This run uses the ASAP7 PDK with modified .lib files. The gates' delay, capacitance and power values were changed, so the results differ from those of the original ASAP7. The other PDK files (.lef, .gds, wire RC) are unchanged.

## config.mk

```make
export PLATFORM = asap7
export DESIGN_NAME = lm_sm_sequencer
export DESIGN_NICKNAME = d
export VERILOG_FILES = /design/src/rtl/lm_sm_sequencer.sv
export SDC_FILE = /design/constraint.sdc
export NUM_CORES = 1
export LEC_CHECK = 0
export BC_NLDM_LIB_FILES = /design/modified/asap7sc7p5t_AO_RVT_FF_nldm_211120.lib /design/modified/asap7sc7p5t_INVBUF_RVT_FF_nldm_220122.lib /design/modified/asap7sc7p5t_OA_RVT_FF_nldm_211120.lib /design/modified/asap7sc7p5t_SIMPLE_RVT_FF_nldm_211120.lib /design/modified/asap7sc7p5t_SEQ_RVT_FF_nldm_220123.lib
export BUFFER_PORTS_ARGS = -buffer_cell BUFx2_ASAP7_75t_R
export CAP_MARGIN = 20
export CORE_ASPECT_RATIO = 0.7
export CORE_MARGIN = 1
export CORE_UTILIZATION = 59
export CORNER = BC
export DETAILED_ROUTE_END_ITERATION = 16
export PLACE_DENSITY = 0.95
export RECOVER_POWER = 25
export SLEW_MARGIN = 40
export SYNTH_ARGS = -nofsm -noshare
export SYNTH_HDL_FRONTEND = slang
export SYNTH_SLANG_ARGS = --single-unit
```

## constraint.sdc

```tcl
# times in ps, capacitances in fF
create_clock -name clk -period 359 [get_ports clk]
set_input_delay 35.9 -clock clk [delete_from_list [all_inputs] [get_ports clk]]
set_output_delay 35.9 -clock clk [all_outputs]
set_load 5 [all_outputs]
```

## src/rtl/lm_sm_sequencer.sv

```systemverilog
// LM/SM multicycle sequencer: walks an 8-bit register list lowest-bit first,
// emitting one register/memory-word pair per accepted step.
module lm_sm_sequencer (
    input  logic        clk,
    input  logic        reset,
    input  logic        start,
    input  logic        is_store,
    input  logic [7:0]  reg_list,
    input  logic [15:0] base_addr,
    input  logic        step_ready,
    output logic        busy,
    output logic        step_valid,
    output logic [2:0]  reg_addr,
    output logic [15:0] mem_addr,
    output logic        mem_we,
    output logic        regw,
    output logic        done
);
    localparam logic [1:0] S_IDLE = 2'd0;
    localparam logic [1:0] S_XFER = 2'd1;
    localparam logic [1:0] S_DONE = 2'd2;

    logic [1:0]  state_q;
    logic [7:0]  mask_q;
    logic [15:0] addr_q;
    logic        is_store_q;
    logic [2:0]  low_idx;
    logic [7:0]  mask_clr;

    // Scan high-to-low so the lowest set bit wins (R0 first).
    always_comb begin
        low_idx = 3'd0;
        for (int i = 7; i >= 0; i--)
            if (mask_q[i]) low_idx = 3'(i);
    end

    assign mask_clr   = mask_q & (mask_q - 8'd1);
    assign step_valid = (state_q == S_XFER);
    assign busy       = (state_q == S_XFER) || (state_q == S_DONE);
    assign done       = (state_q == S_DONE);
    // Gated so nothing stale leaks onto the register file ports outside a step.
    assign reg_addr   = step_valid ? low_idx : 3'd0;
    assign mem_addr   = step_valid ? addr_q  : 16'd0;
    assign mem_we     = step_valid & is_store_q;
    assign regw       = step_valid & step_ready & ~is_store_q;

    always_ff @(posedge clk or negedge reset) begin
        if (!reset) begin
            state_q    <= S_IDLE;
            mask_q     <= 8'd0;
            addr_q     <= 16'd0;
            is_store_q <= 1'b0;
        end else begin
            case (state_q)
                S_IDLE: begin
                    if (start) begin
                        mask_q     <= reg_list;
                        addr_q     <= base_addr;
                        is_store_q <= is_store;
                        state_q    <= (reg_list != 8'd0) ? S_XFER : S_DONE;
                    end
                end
                S_XFER: begin
                    if (step_ready) begin
                        mask_q <= mask_clr;
                        addr_q <= addr_q + 16'd1;
                        if (mask_clr == 8'd0) state_q <= S_DONE;
                    end
                end
                S_DONE:  state_q <= S_IDLE;
                default: state_q <= S_IDLE;
            endcase
        end
    end
endmodule

```

## asap7_excerpts/config.mk

```make
# From asap7/config.mk (excerpt)
# The design's config.mk overrides what is set with ?=.
export DONT_USE_CELLS          = *x1p*_ASAP7* *xp*_ASAP7*
export DONT_USE_CELLS          += SDF* ICG*
export PLACE_DENSITY ?= 0.60
export MIN_ROUTING_LAYER       ?= M2
export MIN_CLK_ROUTING_LAYER   ?= M4
export MAX_ROUTING_LAYER       ?= M7
```

## asap7_excerpts/tech.lef

```lef
# From asap7/lef/asap7_tech_1x_201209.lef (excerpt)
LAYER M1
  TYPE ROUTING ;
  DIRECTION VERTICAL ;
  PITCH 0.036 ;
  WIDTH 0.018 ;
END M1
LAYER M2
  TYPE ROUTING ;
  DIRECTION HORIZONTAL ;
  WIDTH 0.018 ;
  PITCH 0.045 0.036 ;
END M2
LAYER M3
  TYPE ROUTING ;
  DIRECTION VERTICAL ;
  PITCH 0.036 ;
  WIDTH 0.018 ;
END M3
LAYER M4
  TYPE ROUTING ;
  DIRECTION HORIZONTAL ;
  PITCH 0.048 ;
  WIDTH 0.024 ;
END M4
LAYER M5
  TYPE ROUTING ;
  DIRECTION VERTICAL ;
  PITCH 0.048 ;
  WIDTH 0.024 ;
END M5
LAYER M6
  TYPE ROUTING ;
  DIRECTION HORIZONTAL ;
  PITCH 0.064 ;
  WIDTH 0.032 ;
END M6
LAYER M7
  TYPE ROUTING ;
  DIRECTION VERTICAL ;
  PITCH 0.064 ;
  WIDTH 0.032 ;
  TYPE ROUTING ;
  DIRECTION VERTICAL ;
END M7
# From asap7/lef/asap7sc7p5t_28_R_1x_220121a.lef (excerpt)
SITE asap7sc7p5t
  CLASS CORE ;
  SIZE 0.054 BY 0.270 ;
END asap7sc7p5t
```

## asap7_excerpts/setRC.tcl

```tcl
# From asap7/setRC.tcl (excerpt)
# kohm/um and fF/um, for estimates until the routed wires are extracted.
set_layer_rc -layer M2 -resistance 4.62311E-02 -capacitance 1.84542E-01
set_layer_rc -layer M3 -resistance 3.63251E-02 -capacitance 1.53955E-01
set_layer_rc -layer M4 -resistance 2.03083E-02 -capacitance 1.89434E-01
set_layer_rc -layer M5 -resistance 1.93005E-02 -capacitance 1.71593E-01
set_layer_rc -layer M6 -resistance 1.18619E-02 -capacitance 1.76146E-01
set_layer_rc -layer M7 -resistance 1.25311E-02 -capacitance 1.47030E-01
set_wire_rc -signal -resistance 3.23151E-02 -capacitance 1.73323E-01
set_wire_rc -clock -resistance 5.13971E-02 -capacitance 1.44549E-01
```

## asap7_excerpts/modified/cells.lib

```liberty
/* modified .lib: these are not the original PDK's values */
/* An excerpt, not the whole library; the values are the modified ones that the flow read. It holds,
   for a selection of cell families, the type with the most instances after synthesis of the first
   run. It also covers part of the worst setup path after synthesis of the first run. Delay tables
   are given for some arcs of that path, cut to the rows and columns near its slews and loads.
   Further tables are examples, with their first few index points only. All files have the units and
   conditions of the first. Everything else is left out. */
/* /design/modified/asap7sc7p5t_AO_RVT_FF_nldm_211120.lib (modified) */
library (asap7sc7p5t_AO_RVT_FF_nldm_211120) {
  delay_model : table_lookup;
  capacitive_load_unit (1,ff);
  leakage_power_unit : "1pW";
  time_unit : "1ps";
  voltage_unit : "1V";
  input_threshold_pct_fall : 50;
  input_threshold_pct_rise : 50;
  nom_voltage : 0.77;
  output_threshold_pct_fall : 50;
  output_threshold_pct_rise : 50;
  slew_lower_threshold_pct_fall : 10;
  slew_lower_threshold_pct_rise : 10;
  slew_upper_threshold_pct_fall : 90;
  slew_upper_threshold_pct_rise : 90;
  lu_table_template (delay_template_7x7_x1) {
    variable_1 : input_net_transition;
    variable_2 : total_output_net_capacitance;
  }
  power_lut_template (power_template_7x7_x1) {
    variable_1 : input_transition_time;
    variable_2 : total_output_net_capacitance;
  }
  cell (AO21x1_ASAP7_75t_R) {
    area : 0.08748;
    leakage_power () {
      value : 126.303;
    }
    pin (Y) {
      direction : output;
      function : "(A1 * A2) + (B)";
      max_capacitance : 46.08;
      timing () {
        related_pin : "A1";
        timing_sense : positive_unate;
        timing_type : combinational;
        cell_rise (delay_template_7x7_x1) {
          index_1 ("5, 10, 20");
          index_2 ("0.72, 1.44");
          values ( \
            "13.9052, 16.4704", \
            "14.8953, 17.4647", \
            "16.5346, 19.151" \
          );
        }
      }
      internal_power () {
        related_pin : "B";
        when : "(!A1 * !A2)";
        rise_power (power_template_7x7_x1) {
          index_1 ("5, 10");
          index_2 ("0.72, 1.44");
          values ( \
            "0.1283, 0.134336", \
            "0.122139, 0.127106" \
          );
        }
      }
    }
    pin (A1) {
      direction : input;
      capacitance : 0.483606;
      rise_capacitance : 0.483606;
      fall_capacitance : 0.477046;
    }
    pin (A2) {
      direction : input;
      capacitance : 0.494655;
      rise_capacitance : 0.494655;
      fall_capacitance : 0.494521;
    }
    pin (B) {
      direction : input;
      capacitance : 0.494881;
      rise_capacitance : 0.488918;
      fall_capacitance : 0.494881;
    }
  }
}
/* /design/modified/asap7sc7p5t_INVBUF_RVT_FF_nldm_220122.lib (modified) */
library (asap7sc7p5t_INVBUF_RVT_FF_nldm_211120) {
  lu_table_template (delay_template_7x7_x1) {
    variable_1 : input_net_transition;
    variable_2 : total_output_net_capacitance;
  }
  cell (BUFx2_ASAP7_75t_R) {
    area : 0.0729;
    leakage_power () {
      value : 126.119;
    }
    pin (Y) {
      direction : output;
      function : "A";
      max_capacitance : 92.16;
    }
    pin (A) {
      direction : input;
      capacitance : 0.536649;
      rise_capacitance : 0.536649;
      fall_capacitance : 0.536337;
    }
  }
  cell (BUFx4f_ASAP7_75t_R) {
    area : 0.11664;
    pin (Y) {
      direction : output;
      function : "A";
      max_capacitance : 184.32;
      timing () {
        related_pin : "A";
        timing_sense : positive_unate;
        timing_type : combinational;
        cell_rise (delay_template_7x7_x1) {
          index_1 ("10, 20, 40, 80");
          index_2 ("2.88, 5.76, 11.52");
          values ( \
            "21.5075, 25.065, 31.4425", \
            "25.5959, 29.1633, 35.5127", \
            "31.0592, 34.7431, 41.2334", \
            "38.181, 42.0138, 48.5364" \
          );
        }
      }
    }
    pin (A) {
      direction : input;
      capacitance : 1.01365;
      rise_capacitance : 1.01365;
      fall_capacitance : 1.01313;
    }
  }
  cell (INVx1_ASAP7_75t_R) {
    area : 0.04374;
    leakage_power () {
      value : 60.0138;
    }
    pin (Y) {
      direction : output;
      function : "!A";
      max_capacitance : 46.08;
    }
    pin (A) {
      direction : input;
      capacitance : 0.69739;
      rise_capacitance : 0.697352;
      fall_capacitance : 0.69739;
    }
  }
  cell (INVx2_ASAP7_75t_R) {
    area : 0.05832;
    pin (Y) {
      direction : output;
      function : "!A";
      max_capacitance : 92.16;
      timing () {
        related_pin : "A";
        timing_sense : negative_unate;
        timing_type : combinational;
        cell_fall (delay_template_7x7_x1) {
          index_1 ("20, 40, 80");
          index_2 ("2.88, 5.76, 11.52");
          values ( \
            "11.6179, 16.6982, 24.7922", \
            "14.9008, 21.6842, 31.8417", \
            "18.8201, 27.8356, 41.7202" \
          );
        }
      }
    }
    pin (A) {
      direction : input;
      capacitance : 1.34686;
      rise_capacitance : 1.34588;
      fall_capacitance : 1.34686;
    }
  }
}
/* /design/modified/asap7sc7p5t_OA_RVT_FF_nldm_211120.lib (modified) */
library (asap7sc7p5t_OA_RVT_FF_nldm_211120) {
  lu_table_template (delay_template_7x7_x1) {
    variable_1 : input_net_transition;
    variable_2 : total_output_net_capacitance;
  }
  cell (OAI21x1_ASAP7_75t_R) {
    area : 0.11664;
    leakage_power () {
      value : 209.706;
    }
    pin (Y) {
      direction : output;
      function : "(!A1 * !A2) + (!B)";
      max_capacitance : 46.08;
      timing () {
        related_pin : "A1";
        timing_sense : negative_unate;
        timing_type : combinational;
        cell_rise (delay_template_7x7_x1) {
          index_1 ("5, 10");
          index_2 ("0.72, 1.44");
          values ( \
            "8.15779, 10.2078", \
            "9.76859, 11.7865" \
          );
        }
      }
    }
    pin (A1) {
      direction : input;
      capacitance : 1.05333;
      rise_capacitance : 1.05333;
      fall_capacitance : 1.04118;
    }
    pin (A2) {
      direction : input;
      capacitance : 0.917082;
      rise_capacitance : 0.915968;
      fall_capacitance : 0.917082;
    }
    pin (B) {
      direction : input;
      capacitance : 1.17206;
      rise_capacitance : 1.17153;
      fall_capacitance : 1.17206;
    }
  }
}
/* /design/modified/asap7sc7p5t_SIMPLE_RVT_FF_nldm_211120.lib (modified) */
library (asap7sc7p5t_SIMPLE_RVT_FF_nldm_250407) {
  lu_table_template (delay_template_7x7) {
    variable_1 : input_net_transition;
    variable_2 : total_output_net_capacitance;
  }
  power_lut_template (power_template_7x7) {
    variable_1 : input_transition_time;
    variable_2 : total_output_net_capacitance;
  }
  cell (AND3x1_ASAP7_75t_R) {
    area : 0.08748;
    cell_leakage_power : 128.32;
    leakage_power () {
      value : 128.32;
    }
    pin (Y) {
      direction : output;
      function : "(A * B * C)";
      max_capacitance : 46.08;
      timing () {
        related_pin : "A";
        timing_sense : positive_unate;
        timing_type : combinational;
        cell_rise (delay_template_7x7) {
          index_1 ("5, 10");
          index_2 ("0.72, 1.44");
          values ( \
            "14.7516, 17.1492", \
            "15.9277, 18.3119" \
          );
        }
      }
      internal_power () {
        related_pin : "C";
        rise_power (power_template_7x7) {
          index_1 ("5, 10");
          index_2 ("0.72, 1.44, 2.88");
          values ( \
            "0.43455, 0.446351, 0.460591", \
            "0.421736, 0.43341, 0.447695" \
          );
        }
      }
    }
    pin (A) {
      direction : input;
      capacitance : 0.640256;
      rise_capacitance : 0.639374;
      fall_capacitance : 0.640256;
    }
    pin (B) {
      direction : input;
      capacitance : 0.600198;
      rise_capacitance : 0.600198;
      fall_capacitance : 0.58925;
    }
    pin (C) {
      direction : input;
      capacitance : 0.632509;
      rise_capacitance : 0.632509;
      fall_capacitance : 0.620808;
    }
  }
  cell (MAJx2_ASAP7_75t_R) {
    area : 0.13122;
    cell_leakage_power : 174.746;
    leakage_power () {
      value : 174.746;
    }
    pin (Y) {
      direction : output;
      function : "(A * B) + (A * C) + (B * C)";
      max_capacitance : 92.16;
      timing () {
        related_pin : "A";
        timing_sense : positive_unate;
        timing_type : combinational;
        cell_rise (delay_template_7x7) {
          index_1 ("5, 10, 20");
          index_2 ("1.44, 2.88, 5.76");
          values ( \
            "16.5783, 19.1432, 23.531", \
            "18.0192, 20.5801, 24.9572", \
            "20.8694, 23.4227, 27.7896" \
          );
        }
      }
    }
    pin (A) {
      direction : input;
      capacitance : 0.574277;
      rise_capacitance : 0.574277;
      fall_capacitance : 0.574011;
    }
    pin (B) {
      direction : input;
      capacitance : 1.08811;
      rise_capacitance : 1.0785;
      fall_capacitance : 1.08811;
    }
    pin (C) {
      direction : input;
      capacitance : 0.937042;
      rise_capacitance : 0.934824;
      fall_capacitance : 0.937042;
    }
  }
  cell (NAND2x1_ASAP7_75t_R) {
    area : 0.08748;
    cell_leakage_power : 119.757;
    leakage_power () {
      value : 119.757;
    }
    pin (Y) {
      direction : output;
      function : "(!A) + (!B)";
      max_capacitance : 46.08;
    }
    pin (A) {
      direction : input;
      capacitance : 1.02503;
      rise_capacitance : 1.02503;
      fall_capacitance : 0.993044;
    }
    pin (B) {
      direction : input;
      capacitance : 1.02652;
      rise_capacitance : 1.02499;
      fall_capacitance : 1.02652;
    }
  }
  cell (NAND2x2_ASAP7_75t_R) {
    area : 0.1458;
    pin (Y) {
      direction : output;
      function : "(!A) + (!B)";
      max_capacitance : 92.16;
      timing () {
        related_pin : "B";
        timing_sense : negative_unate;
        timing_type : combinational;
        cell_rise (delay_template_7x7) {
          index_1 ("10, 20, 40");
          index_2 ("1.44, 2.88");
          values ( \
            "13.3898, 16.9708", \
            "17.1878, 21.9105", \
            "22.7655, 28.9041" \
          );
        }
      }
    }
    pin (A) {
      direction : input;
      capacitance : 1.99414;
      rise_capacitance : 1.99414;
      fall_capacitance : 1.93438;
    }
    pin (B) {
      direction : input;
      capacitance : 2.11067;
      rise_capacitance : 2.10705;
      fall_capacitance : 2.11067;
    }
  }
  cell (NOR2x1_ASAP7_75t_R) {
    area : 0.08748;
    cell_leakage_power : 86.6998;
    leakage_power () {
      value : 86.6998;
    }
    pin (Y) {
      direction : output;
      function : "(!A * !B)";
      max_capacitance : 46.08;
      timing () {
        related_pin : "B";
        timing_sense : negative_unate;
        timing_type : combinational;
        cell_fall (delay_template_7x7) {
          index_1 ("20, 40, 80");
          index_2 ("2.88, 5.76");
          values ( \
            "21.23, 30.6154", \
            "27.2101, 38.8336", \
            "35.1677, 50.5668" \
          );
        }
      }
    }
    pin (A) {
      direction : input;
      capacitance : 1.08944;
      rise_capacitance : 1.05275;
      fall_capacitance : 1.08944;
    }
    pin (B) {
      direction : input;
      capacitance : 1.10419;
      rise_capacitance : 1.10419;
      fall_capacitance : 1.10223;
    }
  }
  cell (OR3x1_ASAP7_75t_R) {
    area : 0.08748;
    cell_leakage_power : 159.447;
    leakage_power () {
      value : 159.447;
    }
    pin (Y) {
      direction : output;
      function : "(A) + (B) + (C)";
      max_capacitance : 46.08;
      timing () {
        related_pin : "A";
        timing_sense : positive_unate;
        timing_type : combinational;
        cell_rise (delay_template_7x7) {
          index_1 ("5, 10");
          index_2 ("0.72, 1.44");
          values ( \
            "11.0839, 13.3934", \
            "12.6453, 14.9577" \
          );
        }
      }
    }
    pin (A) {
      direction : input;
      capacitance : 0.509882;
      rise_capacitance : 0.509882;
      fall_capacitance : 0.508924;
    }
    pin (B) {
      direction : input;
      capacitance : 0.478286;
      rise_capacitance : 0.469139;
      fall_capacitance : 0.478286;
    }
    pin (C) {
      direction : input;
      capacitance : 0.504089;
      rise_capacitance : 0.493867;
      fall_capacitance : 0.504089;
    }
  }
  cell (TIEHIx1_ASAP7_75t_R) {
    area : 0.04374;
    cell_leakage_power : 2.35238;
    leakage_power () {
      value : 2.35238;
    }
    pin (H) {
      direction : output;
      function : "1";
    }
  }
}
/* /design/modified/asap7sc7p5t_SEQ_RVT_FF_nldm_220123.lib (modified) */
library (asap7sc7p5t_SEQ_RVT_FF_nldm_220123) {
  lu_table_template (delay_template_7x7) {
    variable_1 : input_net_transition;
    variable_2 : total_output_net_capacitance;
  }
  power_lut_template (passive_power_template_7x1) {
    variable_1 : input_transition_time;
  }
  cell (DFFASRHQNx1_ASAP7_75t_R) {
    area : 0.37908;
    leakage_power () {
      value : 470.957;
    }
    pin (QN) {
      direction : output;
      function : "IQN";
      max_capacitance : 46.08;
      timing () {
        related_pin : "CLK";
        timing_sense : non_unate;
        timing_type : rising_edge;
        cell_rise (delay_template_7x7) {
          index_1 ("5, 10, 20");
          index_2 ("2.88, 5.76");
          values ( \
            "49.0837, 59.3424", \
            "50.7034, 60.96", \
            "53.5736, 63.8333" \
          );
        }
      }
    }
    pin (CLK) {
      direction : input;
      capacitance : 0.467931;
      rise_capacitance : 0.467931;
      fall_capacitance : 0.467751;
      internal_power () {
        when : "(!D * !RESETN * !SETN * !QN)";
        rise_power (passive_power_template_7x1) {
          index_1 ("5, 10, 20");
          values ( \
            "0.62217, 0.613168, 0.604448" \
          );
        }
      }
    }
    pin (D) {
      direction : input;
      capacitance : 0.579789;
      rise_capacitance : 0.579789;
      fall_capacitance : 0.577075;
    }
    pin (RESETN) {
      direction : input;
      capacitance : 0.746705;
      rise_capacitance : 0.746705;
      fall_capacitance : 0.744282;
    }
    pin (SETN) {
      direction : input;
      capacitance : 1.08295;
      rise_capacitance : 1.08076;
      fall_capacitance : 1.08295;
    }
    ff (IQN,IQNN) {
      clear : "!SETN";
      clocked_on : "CLK";
      next_state : "!D";
      preset : "!RESETN";
    }
  }
}
```

Results with the modified .lib:
Cells and area after synthesis of the first run, for the excerpt's cell types --
Cells by type:
- AO21x1 | count 29, total area 2.537 µm²
- DFFASRHQNx1 | count 27, total area 10.235 µm²
- INVx1 | count 24, total area 1.050 µm²
- AND3x1 | count 22, total area 1.925 µm²
- BUFx2 | count 18, total area 1.312 µm²
- OAI21x1 | count 9, total area 1.050 µm²
- NOR2x1 | count 9, total area 0.787 µm²
- NAND2x1 | count 6, total area 0.525 µm²
- OR3x1 | count 6, total area 0.525 µm²
- BUFx4f | count 2, total area 0.233 µm²
- NAND2x2 | count 1, total area 0.146 µm²
- MAJx2 | count 1, total area 0.131 µm²
- INVx2 | count 1, total area 0.058 µm²
- TIEHIx1 | count 1, total area 0.044 µm²
- types not in the excerpt (18) | count 74, total area 8.588 µm²
- total | count 230, total area 29.145 µm²

Worst setup path after synthesis of the first run, arc by arc --
OpenSTA, ideal clock, no wires.
Start of the path: path type reg2out, launch clock arrival 0.0 ps
Arcs:
- DFFASRHQNx1 | timing arc CLK to QN, edge in and out rise to rise, input transition 0.0 ps, load capacitance 4.08 fF, cell delay 51.7 ps
- INVx2 | timing arc A to Y, edge in and out rise to fall, input transition 36.3 ps, load capacitance 6.56 fF, cell delay 22.1 ps
- NAND2x2 | timing arc B to Y, edge in and out fall to rise, input transition 27.9 ps, load capacitance 1.94 fF, cell delay 21.2 ps
- BUFx6f | timing arc A to Y, edge in and out rise to rise, input transition 23.6 ps, load capacitance 6.91 fF, cell delay 28.2 ps
- BUFx4f | timing arc A to Y, edge in and out rise to rise, input transition 16.6 ps, load capacitance 7.05 fF, cell delay 29.2 ps
- BUFx4f | timing arc A to Y, edge in and out rise to rise, input transition 21.5 ps, load capacitance 9.28 fF, cell delay 33.5 ps
- NOR2x1 | timing arc B to Y, edge in and out rise to fall, input transition 26.7 ps, load capacitance 5.00 fF, cell delay 30.7 ps
At the end point: arrival 216.7 ps, data required time 323.1 ps, slack 106.4 ps

Results with the modified .lib:
==> results.md, run 1 <==
- Crit Reg-Reg Startpoint: state_q[0]
- Reg-to-reg slack, setup: 93 ps
- Placed cells: 324
- Cell with the most instances after synthesis: AO21x1
- Worst skew pair latency: 63 ps
- Drt first pass iters: 4
- Initial DRC count: 70
- Starting Density: 61.4%
- Antenna Nets Post-Route: 0
- M4 wire len: 107 um
- Die width: 10.4 um
- P_leak: 30.1 nW
- Maximum clock frequency: 2910 MHz
- Share of layout cells above drive strength 1: 32.0%
- Drt total wl: 653 um
- Drt wl/cell: 1.89 um
- CTS buffer count: 3
- Pwr dens: 33,300 mW/mm2
- Post-DP Area: 32.9 um2
- Worst reg2reg path endpoint: addr_q[14]
- Pwr Total: 1.15 mW
- Critical path required time: 323 ps
- Yosys reg bits: 27
- Final Max Tran Viols: 0
- Port Buffer Count: 52
- Synth cell count leaders: AO21x1 (29), DFFASRHQNx1 (27), INVx1 (24), AND3x1 (22)
- M2 wire length: 213 um
- Bufs on Longest Clock Path: 2
- Relative slew slack: 60.0%
- Reg clk slew, reported paths: 56 ps
- Final Cell Area: 34.5 um2
- Hold Vio Cnt, Final: 0
- # IOs: 53
- Hold WC Path Type: primary input to flop
- Final worst-path cycle share: 95.9%
- Synthesis-to-finish area growth: 18.5%
- Max layer used: M5
- Die area: 82.0 um2
- Post-Syn Area: 29.1 um2
- Slew of the pin with the lowest slew margin: 128 ps
- Setup Buffers After CTS: 0
- Vias in the first global route: 2,350
- DP Wirelength: 467 um
- Synth area leader: DFFASRHQNx1
- FP Rows: 21
- Yosys warnings: 1
- First-pass GRT wire length: 1050 um
- Gate count after technology mapping: 230
- Skew final: 7.40 ps
- Fin nets: 333
- Number of vias per cell: 7.39
- DRC viols: 0
- GRT Total Usage: 9.82%
- Worst EP arrival: 308 ps
- Post-synth top flop: DFFASRHQNx1
- Endpoint type of the worst setup path: output port
- Setup TNS Final: 0 ps
- H-tree depth: 1
- Outcome: completed
- Setup WS pre-CTS: 68.0 ps
- Core ar.: 47.5 um2
- RD Place Congestion: 0.532
- Syn Area/Cell: 0.127 um2
- Setup crit start kind: flop
- Routed via count: 2,548
- Hold Path End: addr_q[8]
- Worst setup margin: 14.8 ps
- M3 WL: 301 um
- Share of the synthesized area in the top cell type: 35.1%
- CP Class: flop to output port
- Depth of the most critical reg-to-reg path: 5
- Antenna diodes: 0
- Post-synth ARST share: 100%
- Fin crit period: 344 ps
- Total grt overflow: 0
- Top cells by area, synth: DFFASRHQNx1 (35%), AO21x1 (8.7%), AO32x1 (7.2%), AND3x1 (6.6%), BUFx2 (4.5%)
- Max rail drop VDD: 11,900 uV
- CTS tree: done
- Die Ht: 7.88 um
- Register area share after synthesis: 35.1%
- Largest net degree at the start of global routing: 38
- Setup Viol. Count Final: 0
- Hold Path Depth: 4
- Post-synthesis cell type count: 32
- Hold path startpoint: base_addr[8]
- TritonCTS Sinks: 27
- CTS Root Cell: BUFx2
- Final cell count without fillers: 345
- Max-Cap Viols: 0
- Crit-path max FO: 37
==> metrics by stage <==
step | hold WS, ps | utilization (%)
after global placement | 45.6 | 69.4
after CTS | 0.372 | 71.7
after global routing | -0.286 | 72.7
after floorplan | 18.0 | -
after detailed placement | 46.4 | 69.4
final | 0.971 | 72.7
==> state kept, by name, summed over array words and instances (netlist names) <==
name and flops:
addr_q 16, state_q 2, mask_q 8, is_store_q 1
==> kinds of logic after synthesis <==
logic type      Yosys count  share of synthesized area (%)
buf+inv                  53                           12.5
fa+ha+maj                 1                          0.450
other cells               1                          0.150
simple gates             67                           21.7
flops                    27                           35.1
compound gates           81                           30.1
==> report_power, final <==
part           switching, mW  internal, mW  total, mW
registers             0.0682         0.354      0.422
logic                  0.360         0.317      0.677
clock network         0.0355        0.0160     0.0515
total                  0.464         0.687       1.15
==> critical path: stages, from the launching register on <==
cell         delay (ps)
DFFASRHQNx1          65
INVx2                36
NAND2x2              33
BUFx6f               47
NOR2x1               22
BUFx2                39
==> how the worst max path moves through the flow <==
stage	from	to	cells after the start
CTS	state_q[0]	mem_addr[8]	5
floorplan	state_q[0]	mem_addr[1]	6
detailed placement	state_q[0]	mem_addr[8]	5
global route	state_q[0]	mem_addr[8]	5
global placement	state_q[0]	mem_addr[8]	5
finish	state_q[0]	mem_addr[8]	5
==> per-layer routing <==
layer	track usage (%)	vias up
M7	0	-
M6	0	0
M5	2.77	0
M4	2.94	35
M3	19.1	261
M2	23.3	1314
M1	-	938
==> timing repair <==
item | in CTS | in global routing
resized for setup | 1 | 3
endpoints found under the hold margin | 36 | 5
pin swaps | 0 | 0
setup endpoints to repair | 1 | 2
hold buffers | 11 | 6
==> cell usage in the layout, fill, tap and decap left out, types with 2 or more instances in the layout <==
cell type / count
DFFASRHQNx1: 27
OR3x1: 6
INVx1: 23
NAND2x1: 6
OA211x2: 3
OR4x1: 5
AO32x1: 18
TIEHIx1: 27
OAI21x1: 9
AOI22x1: 2
AND3x1: 22
OR2x2: 4
OAI22x1: 3
BUFx2: 72
AND4x1: 2
INVx2: 3
NOR3x1: 2
AO21x1: 29
AND2x2: 6
OA21x2: 4
AO22x1: 6
NOR2x1: 9
AOI21x1: 7
==> cell type report <==
type,instances,area (um2)
tie,27,1.18
multi-input combinational,149,15.2
timing repair buffer,71,5.26
fill,250,12.9
clock buffer,3,0.219
sequential,27,10.2
inverter,25,1.12
tap,42,1.22
clock inverter,1,0.0583
(Power assumes the default switching activity.)
==> run 2: changes to the inputs <==
--- a/config.mk
+++ b/config.mk
@@ -15,6 +15,7 @@
 export DETAILED_ROUTE_END_ITERATION = 16
 export PLACE_DENSITY = 0.95
 export RECOVER_POWER = 25
+export REMOVE_ABC_BUFFERS = 1
 export SLEW_MARGIN = 40
 export SYNTH_ARGS = -nofsm -noshare
 export SYNTH_HDL_FRONTEND = slang
Results with the modified .lib:
==> run 2 against run 1 <==
Compared with the run above:
- flip-flop and latch count did not move
- critical path type unchanged
- clock-buffer cell count rose by 1
- register-to-register slack worse by 9.6 ps
- utilization is 0.52 points higher
- largest cell class unchanged
- die area did not move
- total power grew 2.3%
- sequential power is essentially flat
==> results.md, run 2 (synthesized netlist as in run 1, its figures left out) <==
- Fin crit period: 343 ps (was 344 ps)
- Drt total wl: 635 um (was 653 um)
- Worst skew pair latency: 61 ps (was 63 ps)
- CTS Root Cell: BUFx2 (unchanged)
- Total grt overflow: 0 (unchanged)
- FP Rows: 21 (unchanged)
- Vias in the first global route: 2,341 (was 2,350)
- Commonest non-fill, non-tap cells in the layout: BUFx2 (71), AO21x1 (29), DFFASRHQNx1 (27), TIEHIx1 (27), INVx1 (23) (was BUFx2 (72), AO21x1 (29), DFFASRHQNx1 (27), TIEHIx1 (27), INVx1 (23))
- Share of layout cells above drive strength 1: 31.8% (was 32.0%)
- Unrepaired setup endpoints after global routing: false
- CP peak stage delay: 65 ps (about the same)
- CTS tree: done (unchanged)
- Hold WC Path Type: primary input to flop (unchanged)
- Bufs on Longest Clock Path: 2 (unchanged)
- CTS buffer count: 3 (unchanged)
- Largest net degree at the start of global routing: 38 (unchanged)
- Worst EP arrival: 307 ps (was 308 ps)
- Antenna diodes: 0 (unchanged)
- Setup crit start kind: flop (unchanged)
- Drt first pass iters: 3 (was 4)
- M2 wire length: 216 um (was 213 um)
- P_leak: 30.6 nW (was 30.1 nW)
- Setup Viol. Count Final: 0 (unchanged)
- Depth of the most critical reg-to-reg path: 5 (unchanged)
- CP Class: flop to output port (unchanged)
- Maximum clock frequency: 2920 MHz (was 2910 MHz)
- Die Ht: 7.88 um (unchanged)
- Final Max Tran Viols: 0 (unchanged)
- Die width: 10.4 um (unchanged)
- Hold Path Depth: 3 (was 4)
- Max layer used: M5 (unchanged)
- Hold Path End: addr_q[12] (was addr_q[8])
- DRC viols: 0 (unchanged)
- Fin nets: 332 (was 333)
- Max rail drop VDD: 11,400 uV (was 11,900 uV)
- Slew of the pin with the lowest slew margin: 133 ps (was 128 ps)
- Most flops, register: addr_q (unchanged)
- Core ar.: 47.5 um2 (unchanged)
- Sum of buffers and inverters on the critical path: 3 (unchanged)
- Max-Cap Viols: 0 (unchanged)
- Hold path startpoint: base_addr[12] (was base_addr[8])
- GRT Total Usage: 9.76% (was 9.82%)
- Routed via count: 2,561 (was 2,548)
- Endpoint type of the worst setup path: output port (unchanged)
- Hold Slack: 1.73 ps (was 0.971 ps)
- Number of vias per cell: 7.44 (was 7.39)
- TritonCTS Sinks: 27 (unchanged)
- Pwr dens: 33,900 mW/mm2 (was 33,300 mW/mm2)
- Reg-to-reg slack, setup: 83 ps (was 93 ps)
- Fill cells: 266 (was 250)
- Setup WS pre-CTS: 69.6 ps (was 68.0 ps)
- Hold Vio Cnt, Final: 0 (unchanged)
- Max reg flops: 16 (unchanged)
- # IOs: 53 (unchanged)
- Final worst-path cycle share: 95.4% (was 95.9%)
- M4 wire len: 98 um (was 107 um)
- Critical Path Slowest Stage Cell: DFFASRHQNx1 (unchanged)
- H-tree depth: 1 (unchanged)
- Most common cell after layout, fill and taps aside: BUFx2 (unchanged)
- Outcome: completed (unchanged)
- Port Buffer Count: 52 (unchanged)
- Drt wl/cell: 1.85 um (was 1.89 um)
- RD Place Congestion: 0.568 (was 0.532)
- M3 WL: 297 um (was 301 um)
- Reg clk slew, reported paths: 53 ps (was 56 ps)
- Antenna Nets Post-Route: 0 (unchanged)
- Synthesis-to-finish area growth: 19.3% (was 18.5%)
- Worst setup margin: 16.5 ps (was 14.8 ps)
- Starting Density: 61.4% (unchanged)
- Setup crit start: state_q[0] (unchanged)
- Crit-path max FO: 37 (unchanged)
- Die area: 82.0 um2 (unchanged)
- Largest regs: addr_q x16, mask_q x8, state_q x2 (unchanged)
- Setup Buffers After CTS: 0 (unchanged)
- Initial DRC count: 62 (was 70)
- CP Cell Sequence: INVx2 > NAND2x2 > BUFx10 > NOR2x1 > BUFx2 (was INVx2 > NAND2x2 > BUFx6f > NOR2x1 > BUFx2)
- Worst reg2reg path endpoint: addr_q[14] (unchanged)
- Worst path top cell family by delay: buffers and inverters (unchanged)
- DP Wirelength: 452 um (was 467 um)
- Critical path required time: 323 ps (about the same)
- First-pass GRT wire length: 1040 um (was 1050 um)
- Relative slew slack: 58.3% (was 60.0%)
- Skew final: 6.06 ps (was 7.40 ps)
- Crit Reg-Reg Startpoint: state_q[0] (unchanged)
==> run 2: worst max-delay path by stage <==
stage                             end  cells past startpoint  slack (ps)
after floorplan             addr_q[3]                      5         -47
after detailed placement  mem_addr[8]                      5          70
after global placement    mem_addr[8]                      5          74
after global routing      mem_addr[8]                      5           3
final                     mem_addr[8]                      5          16
after CTS                 mem_addr[8]                      5           7
==> run 2: through the flow <==
stage | instances | instance area, um2 | power [mW] | TNS, ps | utilization [%]
floorplan | 228 | 27.7 | 0.953 | -602 | -
global placement | 324 | 32.9 | 1.08 | 0 | 69.4
detailed placement | 324 | 32.9 | 1.09 | 0 | 69.4
CTS | 341 | 34.5 | 1.17 | 0 | 72.6
global route | 344 | 34.8 | 1.21 | 0 | 73.3
finish | 344 | 34.8 | 1.18 | 0 | 73.3
==> run 2: power breakdown <==
group	switching [mW]	leakage [nW]	internal, mW	total [mW]
logic	0.357	22.3	0.319	0.676
clock network	0.0355	0.662	0.0442	0.0796
registers	0.0675	7.63	0.354	0.422
total	0.460	30.6	0.717	1.18
==> run 2: per-layer routing <==
| layer | GRT usage, % | up-vias |
|---|---|---|
| M6 | 0 | 0 |
| M7 | 0 | - |
| M4 | 3.43 | 35 |
| M3 | 19.1 | 261 |
| M2 | 23.0 | 1329 |
| M5 | 2.18 | 0 |
| M1 | - | 936 |
==> run 2: timing repair <==
item                       4_1_cts  5_1_grt
hold buffers                    13        3
hold endpoints to repair        32        3
setup endpoints to repair        1        2
resized for setup                1        4
==> run 2: cell type report <==
class / instances / area, um2 / area share [%]
well taps: 42 / 1.22 / 3.52
flip-flops and latches: 27 / 10.2 / 29.4
tie cells: 27 / 1.18 / 3.40
repair buffers: 70 / 5.25 / 15.1
multi-input cells: 149 / 15.2 / 43.8
clock buffers: 4 / 0.539 / 1.55
inverters: 25 / 1.12 / 3.23
==> run 2: worst min-delay path, stage by stage <==
cell    delay, ps
BUFx2          16
AO32x1         14
AO22x1         16
==> run 3: changes to the inputs <==
--- a/config.mk
+++ b/config.mk
@@ -10,13 +10,13 @@
 export CAP_MARGIN = 20
 export CORE_ASPECT_RATIO = 0.7
 export CORE_MARGIN = 1
-export CORE_UTILIZATION = 59
+export CORE_UTILIZATION = 50
 export CORNER = BC
 export DETAILED_ROUTE_END_ITERATION = 16
-export PLACE_DENSITY = 0.95
+export PLACE_DENSITY = 0.89
 export RECOVER_POWER = 25
 export REMOVE_ABC_BUFFERS = 1
-export SLEW_MARGIN = 40
+export SLEW_MARGIN = 20
 export SYNTH_ARGS = -nofsm -noshare
 export SYNTH_HDL_FRONTEND = slang
 export SYNTH_SLANG_ARGS = --single-unit
==> constraint.sdc (replaced) <==
# times in ps, capacitances in fF
create_clock -name clk -period 310 [get_ports clk]
set_input_delay 31 -clock clk [delete_from_list [all_inputs] [get_ports clk]]
set_output_delay 31 -clock clk [all_outputs]
set_load 5 [all_outputs]
Results with the modified .lib:
==> run 3 against run 2 <==
Compared with the run above:
- via count up 0.47%
- register-to-register slack worse by 54 ps
- worst hold slack better by 0.15 ps
- clock power down 27%
- sequential power up 15%
- combinational power up 21%
- total power up 16%
- sequential share of layout area down 0.52 points
- critical path depth unchanged
- first-iteration DRC count up 39%
==> results.md, run 3 (synthesized netlist as in run 1, its figures left out) <==
- Hold Path Depth: 4 (was 3)
- DRC viols: 0 (unchanged)
- Worst skew pair latency: 58 ps (was 61 ps)
- Hold Slack: 1.88 ps (was 1.73 ps)
- Antenna diodes: 0 (unchanged)
- Max rail drop VDD: 14,400 uV (was 11,400 uV)
- Final cell count without fillers: 356 (was 344)
- Routed via count: 2,573 (was 2,561)
- Port Buffer Count: 52 (unchanged)
- Hold Vio Cnt, Final: 0 (unchanged)
- First-pass GRT wire length: 1050 um (was 1040 um)
- Outcome: completed (unchanged)
- Drt first pass iters: 4 (was 3)
- Bufs on Longest Clock Path: 2 (unchanged)
- Final core occ: 62.8% (was 73.3%)
- FP Rows: 23 (was 21)
- P_leak: 31.0 nW (was 30.6 nW)
- Core ar.: 56.3 um2 (was 47.5 um2)
- Setup crit start kind: flop (unchanged)
- Setup WS pre-CTS: 23.5 ps (was 69.6 ps)
- DP Wirelength: 468 um (was 452 um)
- Relative slew slack: 58.7% (was 58.3%)
- Fin crit period: 302 ps
- Worst setup margin: 8.49 ps (was 16.5 ps)
- CTS tree: done (unchanged)
- Comb power frac: 60.1% (was 57.4%)
- Reg clk slew, reported paths: 49 ps (was 53 ps)
- Starting Density: 51.7% (was 61.4%)
- Switching power: 537 uW (was 460 uW)
- Drt wl/cell: 1.85 um (about the same)
- Vias in the first global route: 2,270 (was 2,341)
- Critical path required time: 279 ps (was 323 ps)
- Clk pwr share: 4.3% (was 6.8%)
- CTS Root Cell: BUFx2 (unchanged)
- Fill cells: 311 (was 266)
- Seq pwr share: 35.7% (was 35.8%)
- Register area: 10.2 um2 (unchanged)
- Die width: 11.1 um (was 10.4 um)
- Maximum clock frequency: 3320 MHz
- Pwr dens: 38,500 mW/mm2 (was 33,900 mW/mm2)
- Final Max Tran Viols: 0 (unchanged)
- Number of vias per cell: 7.23 (was 7.44)
- Initial DRC count: 86 (was 62)
- Synthesis-to-finish area growth: 21.5% (was 19.3%)
- Max reg flops: 16 (unchanged)
- Die area: 93.3 um2 (was 82.0 um2)
- CTS buffer count: 3 (unchanged)
- RD Place Congestion: 0.521 (was 0.568)
- Endpoint type of the worst setup path: output port (unchanged)
- Drt total wl: 659 um (was 635 um)
- Cell internal pwr: 825 uW (was 717 uW)
- CP Class: flop to output port (unchanged)
- Max-Cap Viols: 0 (unchanged)
- Share of layout cells above drive strength 1: 33.5% (was 31.8%)
- Skew final: 5.03 ps (was 6.06 ps)
- Most flops, register: addr_q (unchanged)
- Antenna Nets Post-Route: 0 (unchanged)
- Placed cells: 328 (was 324)
- Crit-path max FO: 19 (was 37)
- Sw Share: 39.4% (was 39.1%)
- Commonest non-fill, non-tap cells in the layout: BUFx2 (75), AO21x1 (29), DFFASRHQNx1 (27), TIEHIx1 (27), INVx1 (23) (was BUFx2 (71), AO21x1 (29), DFFASRHQNx1 (27), TIEHIx1 (27), INVx1 (23))
- Fin nets: 340 (was 332)
- H-tree depth: 1 (unchanged)
- Largest net degree at the start of global routing: 38 (unchanged)
- TritonCTS Sinks: 27 (unchanged)
- GRT Total Usage: 8.60% (was 9.76%)
- Final worst-path cycle share: 97.3%
- Hold WC Path Type: primary input to flop (unchanged)
- Most common cell after layout, fill and taps aside: BUFx2 (unchanged)
- Multi-input gate area: 15.2 um2 (unchanged)
- Largest regs: addr_q x16, mask_q x8, state_q x2 (unchanged)
- Setup Viol. Count Final: 0 (unchanged)
- Worst EP arrival: 271 ps (was 307 ps)
- Total grt overflow: 0 (unchanged)
- Slew of the pin with the lowest slew margin: 132 ps (was 133 ps)
- Die Ht: 8.39 um (was 7.88 um)
- Depth of the most critical reg-to-reg path: 7 (was 5)
- # IOs: 53 (unchanged)
-- run 3: cell types whose count changed in the layout (fill, tap and decap cells not counted) --
cell     previous run  this run
BUFx3               1         5
BUFx16f             1         0
INVx2               2         0
BUFx4               0         1
BUFx12f             0         1
BUFx10              1         0
INVx3               0         2
BUFx2              71        75
-- run 3: metrics by stage --
stage / cell area (um2) / total power, mW / setup TNS [ps]
2_1_floorplan: 27.7 / 1.10 / -1594
3_3_place_gp: 33.1 / 1.25 / 0
3_5_place_dp: 33.1 / 1.26 / 0
4_1_cts: 35.0 / 1.33 / 0
5_1_grt: 35.4 / 1.40 / -0.0239
6_report: 35.4 / 1.36 / 0
-- run 3: repair_timing --
| item | CTS | global route |
|---|---|---|
| hold buffers | 19 | 1 |
| endpoints found under the setup margin | 11 | 5 |
| pin swaps | 0 | 1 |
| setup buffers | 1 | 2 |
| gates resized for setup | 6 | 3 |
| cloned | 0 | 1 |
| hold endpoints to repair | 45 | 1 |
-- run 3: worst max-delay path, cell delays in order (launching register included) --
cell and delay (ps):
DFFASRHQNx1 58, INVx3 25, NAND2x2 40, BUFx12f 35, NOR2x1 17, BUFx3 34
-- run 3: worst paths after layout --
check,slack (ps),start,to
worst max-delay path,8,state_q[0],mem_addr[8]
worst min-delay path,2,base_addr[8],addr_q[8]
worst max register to register,29,state_q[0],addr_q[14]
worst min register to register,47,addr_q[1],addr_q[1]
max in group asynchronous,266,reset,state_q[0]
min in group asynchronous,14,reset,mask_q[3]
-- run 3: final cells by class --
type / instances / area share (%)
Multi-Input combinational cell: 149 / 43.0
Clock buffer: 4 / 0.824
Timing Repair Buffer: 78 / 16.9
Tap cell: 46 / 3.79
Sequential cell: 27 / 28.9
Inverter: 25 / 3.25
Tie cell: 27 / 3.34
-- run 3: layer usage --
layer / wire length [um] / track usage [%]
M4: 99 / 3.06
M3: 293 / 15.2
M7: 0 / 0
M2: 240 / 21.9
M5: 26 / 2.02
M6: 0 / 0
-- run 3: power by group through the flow --
| stage | registers [mW] | clock network [mW] | logic, mW |
|---|---|---|---|
| 5_1_grt | 0.492 | 0.0617 | 0.851 |
| 2_1_floorplan | 0.495 | 0 | 0.609 |
| 4_1_cts | 0.485 | 0.0596 | 0.790 |
| 6_report | 0.486 | 0.0582 | 0.818 |
| 3_3_place_gp | 0.492 | 0 | 0.760 |
| 3_5_place_dp | 0.494 | 0 | 0.769 |
